`src/rtl/rob_pkg.sv`:
```
// rob_pkg: tag type and wrapping pointer increment shared by the reorder-buffer control
package rob_pkg;
    localparam int rob_depth = 32;
    typedef logic [$clog2(rob_depth)-1:0] rob_tag_t;
    function automatic int unsigned ptr_inc(input int unsigned p, input int unsigned depth);
        return (p >= depth - 1) ? 0 : p + 1;
    endfunction
endpackage

```
`src/rtl/rob_ptr_ctr.sv`:
```
// rob_ptr_ctr: pointer register that advances on en and wraps at p_depth-1
module rob_ptr_ctr
    import rob_pkg::*;
#(
    parameter int p_depth    = 32,
    parameter int p_ptrwidth = $clog2(p_depth)
) (
    input  logic                  clk,
    input  logic                  rst,
    input  logic                  clr,
    input  logic                  en,
    output logic [p_ptrwidth-1:0] ptr
);
    always_ff @(posedge clk)
        if (!rst || clr) ptr <= '0;
        else if (en) ptr <= p_ptrwidth'(ptr_inc(32'(ptr), p_depth));
endmodule

```
`src/rtl/rob_reg_ctrl.sv`:
```
// rob_reg_ctrl: in-order reorder-buffer control over an external register collection; flush port with ROB_CTRL_FLUSH_EN
module rob_reg_ctrl
    import rob_pkg::*;
#(
    parameter int p_depth    = 32,
    parameter int p_ptrwidth = $clog2(p_depth),
    parameter int p_bitwidth = 32
) (
    input  logic                  clk,
    input  logic                  rst,
`ifdef ROB_CTRL_FLUSH_EN
    input  logic                  flush,
`endif
    input  logic                  alloc_val,
    output logic                  alloc_rdy,
    output logic [p_ptrwidth-1:0] alloc_tag,
    input  logic                  wb_val,
    input  logic [p_ptrwidth-1:0] wb_tag,
    input  logic [p_bitwidth-1:0] wb_data,
    output logic                  deq_val,
    input  logic                  deq_rdy,
    output logic [p_bitwidth-1:0] deq_data,
    output logic [p_ptrwidth:0]   count,
    output logic [p_depth-1:0]    wr_data,
    output logic [p_bitwidth-1:0] wr_data_in,
    input  logic [p_bitwidth-1:0] data_out [p_depth],
    output logic [p_depth-1:0]    clr_occ,
    input  logic [p_depth-1:0]    occ
);
    localparam logic [p_ptrwidth:0] depth_c = (p_ptrwidth+1)'(p_depth);
    logic [p_ptrwidth-1:0] head;
    logic [p_ptrwidth:0]   off;
    logic fl, alloc_fire, deq_fire, wb_ok, wb_err;
`ifdef ROB_CTRL_FLUSH_EN
    assign fl = flush;
`else
    assign fl = 1'b0;
`endif
    rob_ptr_ctr #(.p_depth(p_depth), .p_ptrwidth(p_ptrwidth)) u_head (
        .clk(clk), .rst(rst), .clr(fl), .en(deq_fire), .ptr(head)
    );
    rob_ptr_ctr #(.p_depth(p_depth), .p_ptrwidth(p_ptrwidth)) u_tail (
        .clk(clk), .rst(rst), .clr(fl), .en(alloc_fire), .ptr(alloc_tag)
    );
    // off is the tag's distance from head modulo depth; the tag is live iff off < count
    always_comb begin
        alloc_rdy  = !fl && count < depth_c;
        deq_val    = !fl && count != '0 && occ[head];
        deq_data   = data_out[head];
        alloc_fire = alloc_val && alloc_rdy;
        deq_fire   = deq_val && deq_rdy;
        off        = wb_tag >= head ? {1'b0, wb_tag} - {1'b0, head}
                                    : {1'b0, wb_tag} + depth_c - {1'b0, head};
        wb_ok      = rst && !fl && wb_val && int'(wb_tag) < p_depth && off < count && !occ[wb_tag];
        wr_data    = wb_ok ? p_depth'(1) << wb_tag : '0;
        wr_data_in = wb_data;
        clr_occ    = !rst ? '0 : fl ? '1 : deq_fire ? p_depth'(1) << head : '0;
    end
    always_ff @(posedge clk)
        if (!rst || fl) count <= '0;
        else if (alloc_fire != deq_fire) count <= alloc_fire ? count + 1'b1 : count - 1'b1;
    always_ff @(posedge clk)
        if (!rst) wb_err <= 1'b0;
        else if (!fl && wb_val && !wb_ok) wb_err <= 1'b1;
    cover property (@(posedge clk) wb_err);
endmodule

```
`config.mk`:
```
export PLATFORM = asap7
export DESIGN_NAME = rob_reg_ctrl
export DESIGN_NICKNAME = d
export VERILOG_FILES = /design/src/rtl/rob_pkg.sv /design/src/rtl/rob_ptr_ctr.sv /design/src/rtl/rob_reg_ctrl.sv
export SDC_FILE = /design/constraint.sdc
export NUM_CORES = 1
export LEC_CHECK = 0
export ABC_AREA = 1
export ABC_CLOCK_PERIOD_IN_PS = 300
export BUFFER_PORTS_ARGS = -buffer_cell BUFx4_ASAP7_75t_R
export CORE_AREA = 2 2 40.9 41.1
export CORNER = BC
export CTS_BUF_LIST = BUFx8_ASAP7_75t_R BUFx16f_ASAP7_75t_R
export DETAILED_ROUTE_END_ITERATION = 7
export DIE_AREA = 0 0 42.9 43.1
export PLACE_DENSITY = 0.37
export SYNTH_ARGS = -nofsm -noshare
export SYNTH_HDL_FRONTEND = slang
export SYNTH_HIERARCHICAL = 1
export SYNTH_MINIMUM_KEEP_SIZE = 0
export SYNTH_SLANG_ARGS = --single-unit
```
`constraint.sdc`:
```
# times in ps, capacitances in fF
create_clock -name clk -period 300 [get_ports clk]
set_clock_uncertainty 15 [all_clocks]
set_input_delay 60 -clock clk [delete_from_list [all_inputs] [get_ports clk]]
set_output_delay 60 -clock clk [all_outputs]
set_load 1 [all_outputs]
```
# ---- After elaboration in Yosys (flattened, before gate mapping)
# Index checks and enable logic that the tools add are counted.
dict set report word_totals {
  inputBits 1098
  regBits 16
}
dict set report classes {
  n_eq_ne 1
  addsub 7
  magnitude_cmp 8
  n_reduce_logical 8
  n_mux 14
  shifts 2
  bitwise_logic 1
}
# cell n
set ops {}
lappend ops {{$bmux 32 s5} 1}
lappend ops {{$mux 32} 5}
lappend ops {{$shl 1x5->32 const A} 2}
lappend ops {{$lt 5x6->1 const B} 2}
lappend ops {{$mux 6} 2}
lappend ops {{$add 5x1->5 const B} 2}
lappend ops {{$bmux 1 s5} 2}
lappend ops {{$ge 5x5->1 const B} 2}
lappend ops {{$mux 5} 2}
lappend ops {{$add 5x6->6 const B} 1}
lappend ops {{$add 6x1->6 const B} 1}
lappend ops {{$ge 6x6->1 const B} 1}
lappend ops {{$logic_and 1x1->1} 6}
lappend ops {{$lt 6x6->1} 1}
lappend ops {{$lt 6x6->1 const B} 1}
lappend ops {{$not 5->6} 1}
lappend ops {{$reduce_bool 6->1} 1}
lappend ops {{$sub 5x5->6} 1}
lappend ops {{$sub 6x1->6 const B} 1}
lappend ops {{$sub 6x5->6} 1}
lappend ops {{$ge 5x5->1} 1}
lappend ops {{$mux 1} 2}
lappend ops {{$logic_not 1->1} 1}
lappend ops {{$ne 1x1->1} 1}

# ---- Longest topological paths before layout
# Gate-level depths: netlist (run 1).
dict set report logic_depth {
  ltp_word 7
  ltp_mapped 16
}

# ---- By module
# Netlist (run 1), hierarchy kept.
# module instances area_each_um2 cells_each seq_area_each_um2
set modules_own_cells {}
lappend modules_own_cells {rob_reg_ctrl 1 165.862 1520 1.750}
lappend modules_own_cells {rob_ptr_ctr 2 4.374 32 1.458}

# ---- Least setup slack after synthesis (run 1)
# Ideal clock, no wire load.
dict set report synth_timing {
  kind {reg2out}
  start {reg u_head.ptr[0]}
  end {out wr_data[10]}
  path_slack_ps -30.7
  t_required_ps 225.0
  path_stages_with_launch 14
  arrival_ps 255.7
  path_cell_list {DFFHQNx1 > INVx6 > BUFx12f > INVx8 > BUFx12f > MAJx2 > OAI21x1 > NAND3x1 > OAI21x1 > AOI21x1 > OAI21x1 > NAND3x2 > BUFx12f > NOR2x2}
}
dict set report synth_between {
  elab_chain_len 6
}
# element line_no
set synth_lines {}
lappend synth_lines {{start, declared} rob_ptr_ctr.sv:12} ;# output logic [p_ptrwidth-1:0] ptr
lappend synth_lines {{start signal, assigned} rob_ptr_ctr.sv:16} ;# else if (en) ptr <= p_ptrwidth'(ptr_inc(32'(ptr), p_depth));
lappend synth_lines {{$sub 6x5->6, or another cell as far along} rob_reg_ctrl.sv:53} ;# : {1'b0, wb_tag} + depth_c - {1'b0, head};
lappend synth_lines {{$mux 6 *} rob_reg_ctrl.sv:52} ;# off = wb_tag >= head ? {1'b0, wb_tag} - {1'b0, head}
lappend synth_lines {{$lt 6x6->1 *} rob_reg_ctrl.sv:54} ;# wb_ok = rst && !fl && wb_val && int'(wb_tag) < p_depth && off < count && !occ[wb_tag];
lappend synth_lines {{$logic_and 1x1->1 * (2 in a row)} rob_reg_ctrl.sv:54}
lappend synth_lines {{$mux 32 *} rob_reg_ctrl.sv:55} ;# wr_data = wb_ok ? p_depth'(1) << wb_tag : '0;
lappend synth_lines {{end, declared} rob_reg_ctrl.sv:24} ;# output logic [p_depth-1:0] wr_data,
# Every way passes the cells marked *; elsewhere a longest branch is shown, timed or not.

# ---- Worst setup path in the final report (run 1)
dict set report layout_timing {
  start {reg u_head.ptr[0]}
  end {out deq_data[16]}
}
dict set report layout_between {
  elab_chain_len 4
}
# element line_no
set layout_lines {}
lappend layout_lines {{$not 5->6 (not written as such)} rob_reg_ctrl.sv:49} ;# deq_data = data_out[head];
lappend layout_lines {{$bmux 32 s5} rob_reg_ctrl.sv:49}
lappend layout_lines {{$mux 32 (not written as such) (2 in a row)} rob_reg_ctrl.sv:49}
lappend layout_lines {{end, declared} rob_reg_ctrl.sv:22} ;# output logic [p_bitwidth-1:0] deq_data,
# No other way between the ends. The select of a mux whose other input is x is not followed.

==> results of run 1 <==
## area by class of cell
cell class / count / share of cell area
flip-flops and latches: 16 / 0.0147
clock inverters: 1 / 0.000137
multi-input cells: 1297 / 0.472
tie cells: 2 / 0.000274
inverters: 44 / 0.00816
clock buffers: 3 / 0.00164
repair buffers: 1417 / 0.470
well taps: 361 / 0.0329
## cell usage after synthesis (28+ instances only)
master,n
OAI21x1_ASAP7_75t_R,84
OA21x2_ASAP7_75t_R,334
INVx1_ASAP7_75t_R,33
NAND2x1_ASAP7_75t_R,57
NOR2x2_ASAP7_75t_R,28
NOR2x1_ASAP7_75t_R,45
BUFx2_ASAP7_75t_R,212
AOI21x1_ASAP7_75t_R,48
AND4x1_ASAP7_75t_R,30
AO22x1_ASAP7_75t_R,425
AO21x1_ASAP7_75t_R,105
AO221x1_ASAP7_75t_R,56
## cell families (layout without fill, tap and decap cells)
group                    Yosys count  in the layout  synth area share
AO/OA/AOI/OAI                   1061           1061             0.708
XOR/XNOR                          10             10           0.00927
adder cells (fa/ha/maj)            4              4           0.00384
buffers and inverters            270           1465             0.116
flip-flops                        16             16            0.0267
other                              1              2          0.000251
AND/OR/NAND/NOR                  222            222             0.136
## registers in the layout, summed over array words and instances, names as in the netlist
signal,cells
count,6
u_head/ptr,5
u_tail/ptr,5
## worst min-delay path, cell delays in order, from the launching register on
cell and delay, ps:
DFFHQNx1_ASAP7_75t_R 38, NAND3x1_ASAP7_75t_R 14, AOI21x1_ASAP7_75t_R 7
## path summary, 6_finish.rpt
| check | to | depth (start not counted) |
|---|---|---|
| max | deq_data[16] | 12 |
| min | u_tail/ptr[4]$_SDFFE_PP0P_ | 2 |
| max reg2reg | u_head/ptr[3]$_SDFFE_PP0P_ | 15 |
| min reg2reg | u_tail/ptr[4]$_SDFFE_PP0P_ | 2 |
## what timing repair did
item | 4_1_cts | 5_1_grt
endpoints found under the setup margin | 97 | 105
resized for setup | 173 | 38
endpoints found under the hold margin | 0 | 0
pin swaps | 16 | 27
cloned | 6 | 5
setup buffers | 8 | 3
## layer usage
metal | wire length (um) | share of wire | vias to the layer above
M7 | 0 | 0 | -
M6 | 6 | 0.00038 | 0
M5 | 2010 | 0.13 | 28
M4 | 2270 | 0.14 | 858
M3 | 6070 | 0.38 | 2016
M2 | 5530 | 0.35 | 13000
M1 | - | - | 8583
## power breakdown
group | internal, mW | leakage [nW] | switching, mW
combinational | 1.06 | 226 | 0.694
sequential | 0.107 | 2.71 | 0.0158
clock | 0.0461 | 0.473 | 0.0303
total | 1.22 | 229 | 0.740
==> impl_metrics.json, run 1 <==
{
  "synth.largest_area_cell": "AO22x1_ASAP7_75t_R",
  "postSynth.topFlopCell": "DFFHQNx1_ASAP7_75t_R",
  "vias_post_dr": 24500,
  "path_buf_inv": 6,
  "clock_tree.root_cell": "BUFx8_ASAP7_75t_R",
  "m2_usage": 0.188,
  "critPathSlowestCell": "DFFHQNx2_ASAP7_75t_R",
  "timing.setup.tns_ps": -6567,
  "leakage_nw": 229,
  "overall_global_routing_usage": 0.0966,
  "worst-setup-path-type": "reg -> out",
  "least_margin_pin_slew_ps": 138,
  "synth_seq_cells": 16,
  "wire_per_inst_um": 5.06,
  "fin_crit_sh": 1.25,
  "worst_setup_path_end_kind": "output pin",
  "gr-usage-m4": 0.0685,
  "grt_overflow": 0,
  "detail_route.first_pass.iterations": 4,
  "outcome": "finished with violations",
  "fp.dieH_um": 43.1,
  "netlist_instances": 1584,
  "clockBufferDepth": 2,
  "reg2reg_setup_slack_ps": 9,
  "finalMaxSlewViolations": 0,
  "cap_viol_max_count": 0,
  "tritoncts": "built",
  "timing.slew.headroom": 0.568,
  "starting_utilization_of_the_core_area": 0.116,
  "postSynth.asyncResetShare": 0,
  "placement.io_buffers": 1174,
  "dpl_cell_area_um2": 311,
  "core-area_um2": 1510,
  "ir_drop_v": 0.00245,
  "grt_util_m3": 0.159,
  "clk_latency_worst_skew_pair_ps": 34,
  "antenna_left": 0,
  "fp-row-count": 144,
  "synth.yosys.seq_area_share": 0.0267,
  "synth.yosys.warnings": 34,
  "setup_repair_after_global_routing_missed_its_margin": "yes",
  "setup-violations-final": 97,
  "dpl.hpwl_um": 14100,
  "fin_hold_ws_ps": 33.8,
  "layout_commonest_cell": "BUFx4_ASAP7_75t_R",
  "grt-busiest-layer": "M2",
  "critical_path.startpoint_type": "flip-flop",
  "placed_cells_incl_taps": 3118,
  "cpLargestDelayFamily": "buffers and inverters",
  "critPathMostFrequentCell": "OA21x2_ASAP7_75t_R",
  "series_of_cell_instances_along_the_critical_path": "INVx6 -> INVx8 -> NOR2x2 -> BUFx6f -> BUFx6f -> BUFx3 -> AO22x1 -> OA21x2 -> OA21x2 -> OA21x2 -> OR2x2 -> BUFx4",
  "insertedDiodeCount": 0,
  "crit_path_largest_cell_delay_ps": 49,
  "multi_input_area_um2": 151,
  "cp.required_ps": 225,
  "period_needed_ps": 375,
  "grt_start_max_net_pins": 35,
  "number_of_global_route_vias_before_repair": 22500,
  "netlist_area_um2": 175,
  "post-route-drc-count": 0,
  "post-route-util": 0.212,
  "place.gp.congestion": 0.633,
  "netlist_top_cells_area": "AO22x1_ASAP7_75t_R (32%), OA21x2_ASAP7_75t_R (20%), BUFx2_ASAP7_75t_R (8.9%), OAI21x1_ASAP7_75t_R (5.6%), AO21x1_ASAP7_75t_R (5.3%)",
  "die_area_um2": 1850,
  "cts.sinks": 16,
  "post_synth.cell_area_avg_um2": 0.110,
  "max_clock_freq_ghz": 2.67,
  "h-tree-depth": 1,
  "hp-start": "u_tail/ptr[4]$_SDFFE_PP0P_",
  "crit_fanout": 13,
  "die_width_um": 42.9,
  "fillerInstances": 6846,
  "finalHoldViolations": 0,
  "finalPower_mw": 1.96,
  "pre_cts_slack_ps": -47.6,
  "timing.rr.start": "u_head/ptr[0]$_SDFFE_PP0P_",
  "ctsHoldBuffers": 0,
  "drive_gt1_frac": 0.682,
  "hp-class": "reg -> reg",
  "cts_clk_pin_slew_worst_paths_ps": 11,
  "failed_checks": "setup timing",
  "final_design_area_no_fill_um2": 320,
  "final_cell_count_no_fill": 3141,
  "layout.nets": 3881,
  "worst_ep_arrival_time_ps": 300,
  "layout.cells.most_common_list": "BUFx4_ASAP7_75t_R (1103), AO22x1_ASAP7_75t_R (397), OA21x2_ASAP7_75t_R (334)",
  "area.sequential_um2": 4.69,
  "numCtsBuffers": 3,
  "global_route_wire_length_before_repair_um": 20000,
  "ios": 1239,
  "synthDistinctLibCells": 41,
  "cellPowerDensity_nw_per_um2": 6120,
  "detail_route.iter0.violations": 458,
  "synth.top_cell.area_share": 0.319,
  "wl_um": 15900,
  "signed_area_change_from_the_synthesized_netlist_to_the_final_layout_pct": 83.1,
  "crit_path_start": "u_head/ptr[0]$_SDFFE_PP0P_",
  "finalWorstSetupSlack_ps": -74.9,
  "ratio_of_routed_vias_to_standard_cells": 7.81
}
(Power assumes the default switching activity.)
==> run 2, diff against run 1 <==
- CTS_BUF_LIST: BUFx8_ASAP7_75t_R BUFx16f_ASAP7_75t_R -> default
- SLEW_MARGIN: default -> 30
==> run 2 against run 1 <==
Net effect:
- the flow still finishes with violations (setup timing)
- worst hold slack about the same
- sequential share of layout area about the same
- sequential power about the same
- first-iteration DRC count up 0.44%
- largest power group unchanged
- flip-flop and latch count unchanged
- critical path depth up 1
- via count up 0.46%
- register-to-register slack about the same
- global-route usage unchanged
- clock power up 3.9%
- worst setup slack worse by 0.37 ps
- count of clock-buffer cells in the layout up 1
==> impl_metrics.json, run 2 (synthesized netlist as in run 1, its figures left out) <==
{
  "cts_clk_pin_slew_worst_paths_ps": 11,
  "h-tree-depth": 1,
  "leakage_nw": 238,
  "place.gp.congestion": 0.633,
  "worst-setup-path-type": "reg -> out",
  "fp.dieH_um": 43.1,
  "ios": 1239,
  "dpl.hpwl_um": 14100,
  "post-route-util": 0.215,
  "signed_area_change_from_the_synthesized_netlist_to_the_final_layout_pct": 86.2,
  "multi_input_area_um2": 151,
  "least_margin_pin_slew_ps": 138,
  "ir_drop_v": 0.00245,
  "timing.slew.headroom": 0.570,
  "reg2reg_setup_slack_ps": 9,
  "largest_registers": "count x6, u_head/ptr x5, u_tail/ptr x5",
  "insertedDiodeCount": 0,
  "max_clock_freq_ghz": 2.66,
  "wire_per_inst_um": 5.06,
  "ctsHoldBuffers": 0,
  "layout_commonest_cell": "BUFx4_ASAP7_75t_R",
  "fp-row-count": 144,
  "dpl_cell_area_um2": 311,
  "number_of_global_route_vias_before_repair": 22500,
  "layout.nets": 3900,
  "vias_post_dr": 24600,
  "timing.setup.tns_ps": -6564,
  "worst_setup_path_end_kind": "output pin",
  "finalPower_mw": 2.00,
  "die_area_um2": 1850,
  "cellPowerDensity_nw_per_um2": 6170,
  "detail_route.first_pass.iterations": 4,
  "largest_register": "count",
  "fin_crit_sh": 1.25,
  "worst_ep_arrival_time_ps": 300,
  "period_needed_ps": 375,
  "layout.cells.most_common_list": "BUFx4_ASAP7_75t_R (1092), AO22x1_ASAP7_75t_R (372), OA21x2_ASAP7_75t_R (334)",
  "core-area_um2": 1510,
  "final_design_area_no_fill_um2": 325,
  "antenna_left": 0,
  "critical_path.startpoint_type": "flip-flop",
  "clockBufferDepth": 2,
  "cap_viol_max_count": 0,
  "setup-violations-final": 97,
  "finalWorstSetupSlack_ps": -75.3,
  "failed_checks": "setup timing",
  "grt_overflow": 0,
  "crit_fanout": 8,
  "numCtsBuffers": 3,
  "hp-class": "reg -> reg",
  "die_width_um": 42.9,
  "detail_route.iter0.violations": 460,
  "setup_repair_after_global_routing_missed_its_margin": "yes",
  "area.sequential_um2": 4.69,
  "starting_utilization_of_the_core_area": 0.116,
  "drive_gt1_frac": 0.694,
  "wl_um": 16000,
  "post-route-drc-count": 0,
  "finalMaxSlewViolations": 0,
  "fillerInstances": 6863,
  "ratio_of_routed_vias_to_standard_cells": 7.80,
  "outcome": "finished with violations",
  "clk_latency_worst_skew_pair_ps": 34,
  "cts.sinks": 16,
  "pre_cts_slack_ps": -47.6,
  "placement.io_buffers": 1174,
  "clock_tree.root_cell": "BUFx8_ASAP7_75t_R",
  "largest_reg_flops": 6,
  "cp.required_ps": 225,
  "finalHoldViolations": 0,
  "grt_start_max_net_pins": 35,
  "global_route_wire_length_before_repair_um": 20000,
  "tritoncts": "built",
  "overall_global_routing_usage": 0.0966
}
==> run 2: changes by cell type in the layout (fill, tap and decap cells not counted), sizes merged <==
cell	change
INV	-1
BUF	+20
==> run 2: per-stage QoR <==
step                      hold WS (ps)  instances
after floorplan                   30.3       1585
after global placement            33.1       3118
after detailed placement          33.4       3118
after CTS                         33.8       3135
after global routing              36.3       3160
final                             33.8       3160
==> run 2: repair_timing <==
action | CTS | global route
setup endpoints to repair | 97 | 105
gates resized for setup | 171 | 125
pin swaps | 16 | 69
gates cloned | 6 | 13
setup buffers | 8 | 17
==> run 2: power by group <==
group	total, mW	switching [mW]	internal (mW)	leakage [nW]
Combinational	1.80	0.706	1.10	235
Clock	0.0794	0.0298	0.0496	0.500
Sequential	0.123	0.0158	0.107	2.71
==> run 2: critical path, cell delays in order, from the launching register on <==
cell	delay [ps]
DFFHQNx2_ASAP7_75t_R	49
INVx6_ASAP7_75t_R	13
INVx8_ASAP7_75t_R	8
NOR2x2_ASAP7_75t_R	14
BUFx12f_ASAP7_75t_R	20
BUFx12f_ASAP7_75t_R	18
BUFx12f_ASAP7_75t_R	15
AO22x2_ASAP7_75t_R	18
AO21x1_ASAP7_75t_R	17
OA21x2_ASAP7_75t_R	17
OA21x2_ASAP7_75t_R	12
OA21x2_ASAP7_75t_R	18
OR2x2_ASAP7_75t_R	18
BUFx6f_ASAP7_75t_R	12
==> run 2: area by class of cell <==
cell class,count,area share
timing repair buffer,1436,0.477
multi-input combinational,1297,0.466
tap,361,0.0324
sequential,16,0.0144
inverter,44,0.00803
clock buffer,4,0.00184
tie,2,0.000269
==> run 2: layer usage <==
metal  GRT usage  vias up  wire [um]
M6      0.000330        0          7
M1             -     8621          -
M4        0.0685      850       2290
M3         0.159     2027       6090
M2         0.188    13100       5570
M7             0        -          0
M5        0.0676       26       2020
==> run 2: final timing paths <==
check | startpoint | endpoint | depth (start not counted)
setup / recovery | u_head/ptr[0]$_SDFFE_PP0P_ | deq_data[5] | 13
hold / removal | u_tail/ptr[4]$_SDFFE_PP0P_ | u_tail/ptr[4]$_SDFFE_PP0P_ | 2
setup reg to reg | u_head/ptr[0]$_SDFFE_PP0P_ | u_head/ptr[3]$_SDFFE_PP0P_ | 15
hold reg to reg | u_tail/ptr[4]$_SDFFE_PP0P_ | u_tail/ptr[4]$_SDFFE_PP0P_ | 2
==> run 3, diff against run 2 <==
--- a/constraint.sdc
+++ b/constraint.sdc
@@ -5,2 +5,2 @@
 set_output_delay 60 -clock clk [all_outputs]
-set_load 1 [all_outputs]
+set_load 10 [all_outputs]
==> run 3 against run 2 <==
Net effect:
- the flow still finishes with violations (setup timing)
- final cell count increased by 0.19%
- sequential share of layout area about the same
- clock power increased by 0.8%
- non-clock buffer count increased by 5
- critical path depth decreased by 2
- flip-flop and latch count unchanged
- combinational power increased by 9%
==> impl_metrics.json, run 3 (synthesized netlist as in run 1, its figures left out) <==
{
  "outcome": "finished with violations",
  "failed_checks": "setup timing",
  "core-area_um2": 1510,
  "vias_post_dr": 24800,
  "placement.io_buffers": 1174,
  "fin_crit_sh": 1.30,
  "h-tree-depth": 1,
  "worst_ep_arrival_time_ps": 316,
  "cts.sinks": 16,
  "layout.cells.most_common_list": "BUFx4_ASAP7_75t_R (1085), AO22x1_ASAP7_75t_R (407), OA21x2_ASAP7_75t_R (334)",
  "finalMaxSlewViolations": 0,
  "largest_registers": "count x6, u_head/ptr x5, u_tail/ptr x5",
  "detail_route.iter0.violations": 417,
  "r2r-end": "u_head/ptr[3]$_SDFFE_PP0P_",
  "ios": 1239,
  "setup-violations-final": 97,
  "ratio_of_routed_vias_to_standard_cells": 7.82,
  "fp-row-count": 144,
  "worst_case_reg_to_reg_path_depth": 15,
  "area.sequential_um2": 4.71,
  "number_of_global_route_vias_before_repair": 22500,
  "timing.setup.tns_ps": -7497,
  "reg2reg_setup_slack_ps": 2,
  "hold_end": "u_tail/ptr[4]$_SDFFE_PP0P_",
  "clockBufferDepth": 2,
  "multi_input_area_um2": 153,
  "grt-busiest-layer": "M2",
  "grt_start_max_net_pins": 38,
  "finalHoldViolations": 0,
  "hp-class": "reg -> reg",
  "die_area_um2": 1850,
  "grt_util_m3": 0.163,
  "tritoncts": "built",
  "starting_utilization_of_the_core_area": 0.116,
  "whs_path_depth": 2,
  "fin_hold_ws_ps": 34.4,
  "wl_um": 16200,
  "gr-usage-m4": 0.0625,
  "max_clock_freq_ghz": 2.56,
  "die_width_um": 42.9,
  "largest_reg_flops": 6,
  "layout.nets": 3906,
  "insertedDiodeCount": 0,
  "global_route_wire_length_before_repair_um": 20400,
  "cellPowerDensity_nw_per_um2": 6660,
  "place.gp.congestion": 0.649,
  "least_margin_pin_slew_ps": 141,
  "dpl_cell_area_um2": 314,
  "signed_area_change_from_the_synthesized_netlist_to_the_final_layout_pct": 87.1,
  "m2_usage": 0.201,
  "drive_gt1_frac": 0.699,
  "detail_route.first_pass.iterations": 4,
  "wire_per_inst_um": 5.13,
  "ir_drop_v": 0.00290,
  "clock_tree.root_cell": "BUFx8_ASAP7_75t_R",
  "post-route-util": 0.216,
  "largest_register": "count",
  "hp-start": "u_tail/ptr[4]$_SDFFE_PP0P_",
  "dpl.hpwl_um": 14300,
  "overall_global_routing_usage": 0.0988,
  "numCtsBuffers": 3,
  "worst-setup-path-type": "reg -> out",
  "finalWorstSetupSlack_ps": -91.1,
  "post-route-drc-count": 0,
  "clk_latency_worst_skew_pair_ps": 35,
  "antenna_left": 0,
  "critical_path.startpoint_type": "flip-flop",
  "timing.slew.headroom": 0.560,
  "timing.rr.start": "u_head/ptr[0]$_SDFFE_PP0P_",
  "period_needed_ps": 391,
  "cts_clk_pin_slew_worst_paths_ps": 11,
  "layout_commonest_cell": "BUFx4_ASAP7_75t_R",
  "setup_repair_after_global_routing_missed_its_margin": "yes",
  "fp.dieH_um": 43.1,
  "grt_overflow": 0,
  "cap_viol_max_count": 0,
  "worst_setup_path_end_kind": "output pin",
  "cp.required_ps": 225,
  "leakage_nw": 242,
  "pre_cts_slack_ps": -54.3,
  "final_design_area_no_fill_um2": 327,
  "fillerInstances": 6859,
  "crit_fanout": 18
}
-- run 3: cell type report --
type / count / share of cell area
multi-input cells: 1298 / 0.468
well taps: 361 / 0.0322
tie cells: 2 / 0.000268
repair buffers: 1441 / 0.475
inverters: 44 / 0.00799
flip-flops and latches: 16 / 0.0144
clock buffers: 4 / 0.00183
-- run 3: layer usage --
metal	wire length, um	part of all wire	up-vias
M1	-	-	8633
M7	0	0	-
M6	2	0.00012	0
M2	5940	0.37	13300
M4	2100	0.13	809
M3	6220	0.38	2027
M5	1970	0.12	20
-- run 3: worst max-delay path: stages, from the launching register on --
cell and delay, ps:
DFFHQNx2_ASAP7_75t_R 50, INVx6_ASAP7_75t_R 13, BUFx6f_ASAP7_75t_R 15, NOR2x2_ASAP7_75t_R 11, BUFx6f_ASAP7_75t_R 17, BUFx12f_ASAP7_75t_R 23, AO22x1_ASAP7_75t_R 21, AO221x1_ASAP7_75t_R 25
OA21x2_ASAP7_75t_R 18, OA21x2_ASAP7_75t_R 19, OR2x6_ASAP7_75t_R 19, BUFx4_ASAP7_75t_R 24
-- run 3: power by group --
part | internal (mW) | switching (mW)
registers | 0.108 | 0.0138
clock network | 0.0496 | 0.0304
logic | 1.11 | 0.868
-- run 3: how the worst max path moves through the flow --
stage,endpoint,slack (ps),startpoint,cells after the start
2_1_floorplan,wr_data[10],-39,u_head/ptr[0]$_SDFFE_PP0P_,13
3_3_place_gp,deq_data[4],-54,u_head/ptr[1]$_SDFFE_PP0P_,11
3_5_place_dp,deq_data[4],-54,u_head/ptr[1]$_SDFFE_PP0P_,11
4_1_cts,deq_data[5],-89,u_head/ptr[0]$_SDFFE_PP0P_,12
5_1_grt,deq_data[4],-97,u_head/ptr[0]$_SDFFE_PP0P_,12
6_report,deq_data[28],-91,u_head/ptr[0]$_SDFFE_PP0P_,11
-- run 3: what timing repair did --
item,in CTS,in global routing
hold buffers,0,0
setup buffers,7,17
endpoints found under the setup margin,98,108
gates resized for setup,237,68
gates cloned,12,4
pin swaps,6,32
-- run 3: per-stage QoR --
step	power, mW	std cells
floorplan	1.21	1585
global placement	2.00	3124
detailed placement	2.00	3124
CTS	2.17	3147
global route	2.25	3166
finish	2.18	3166
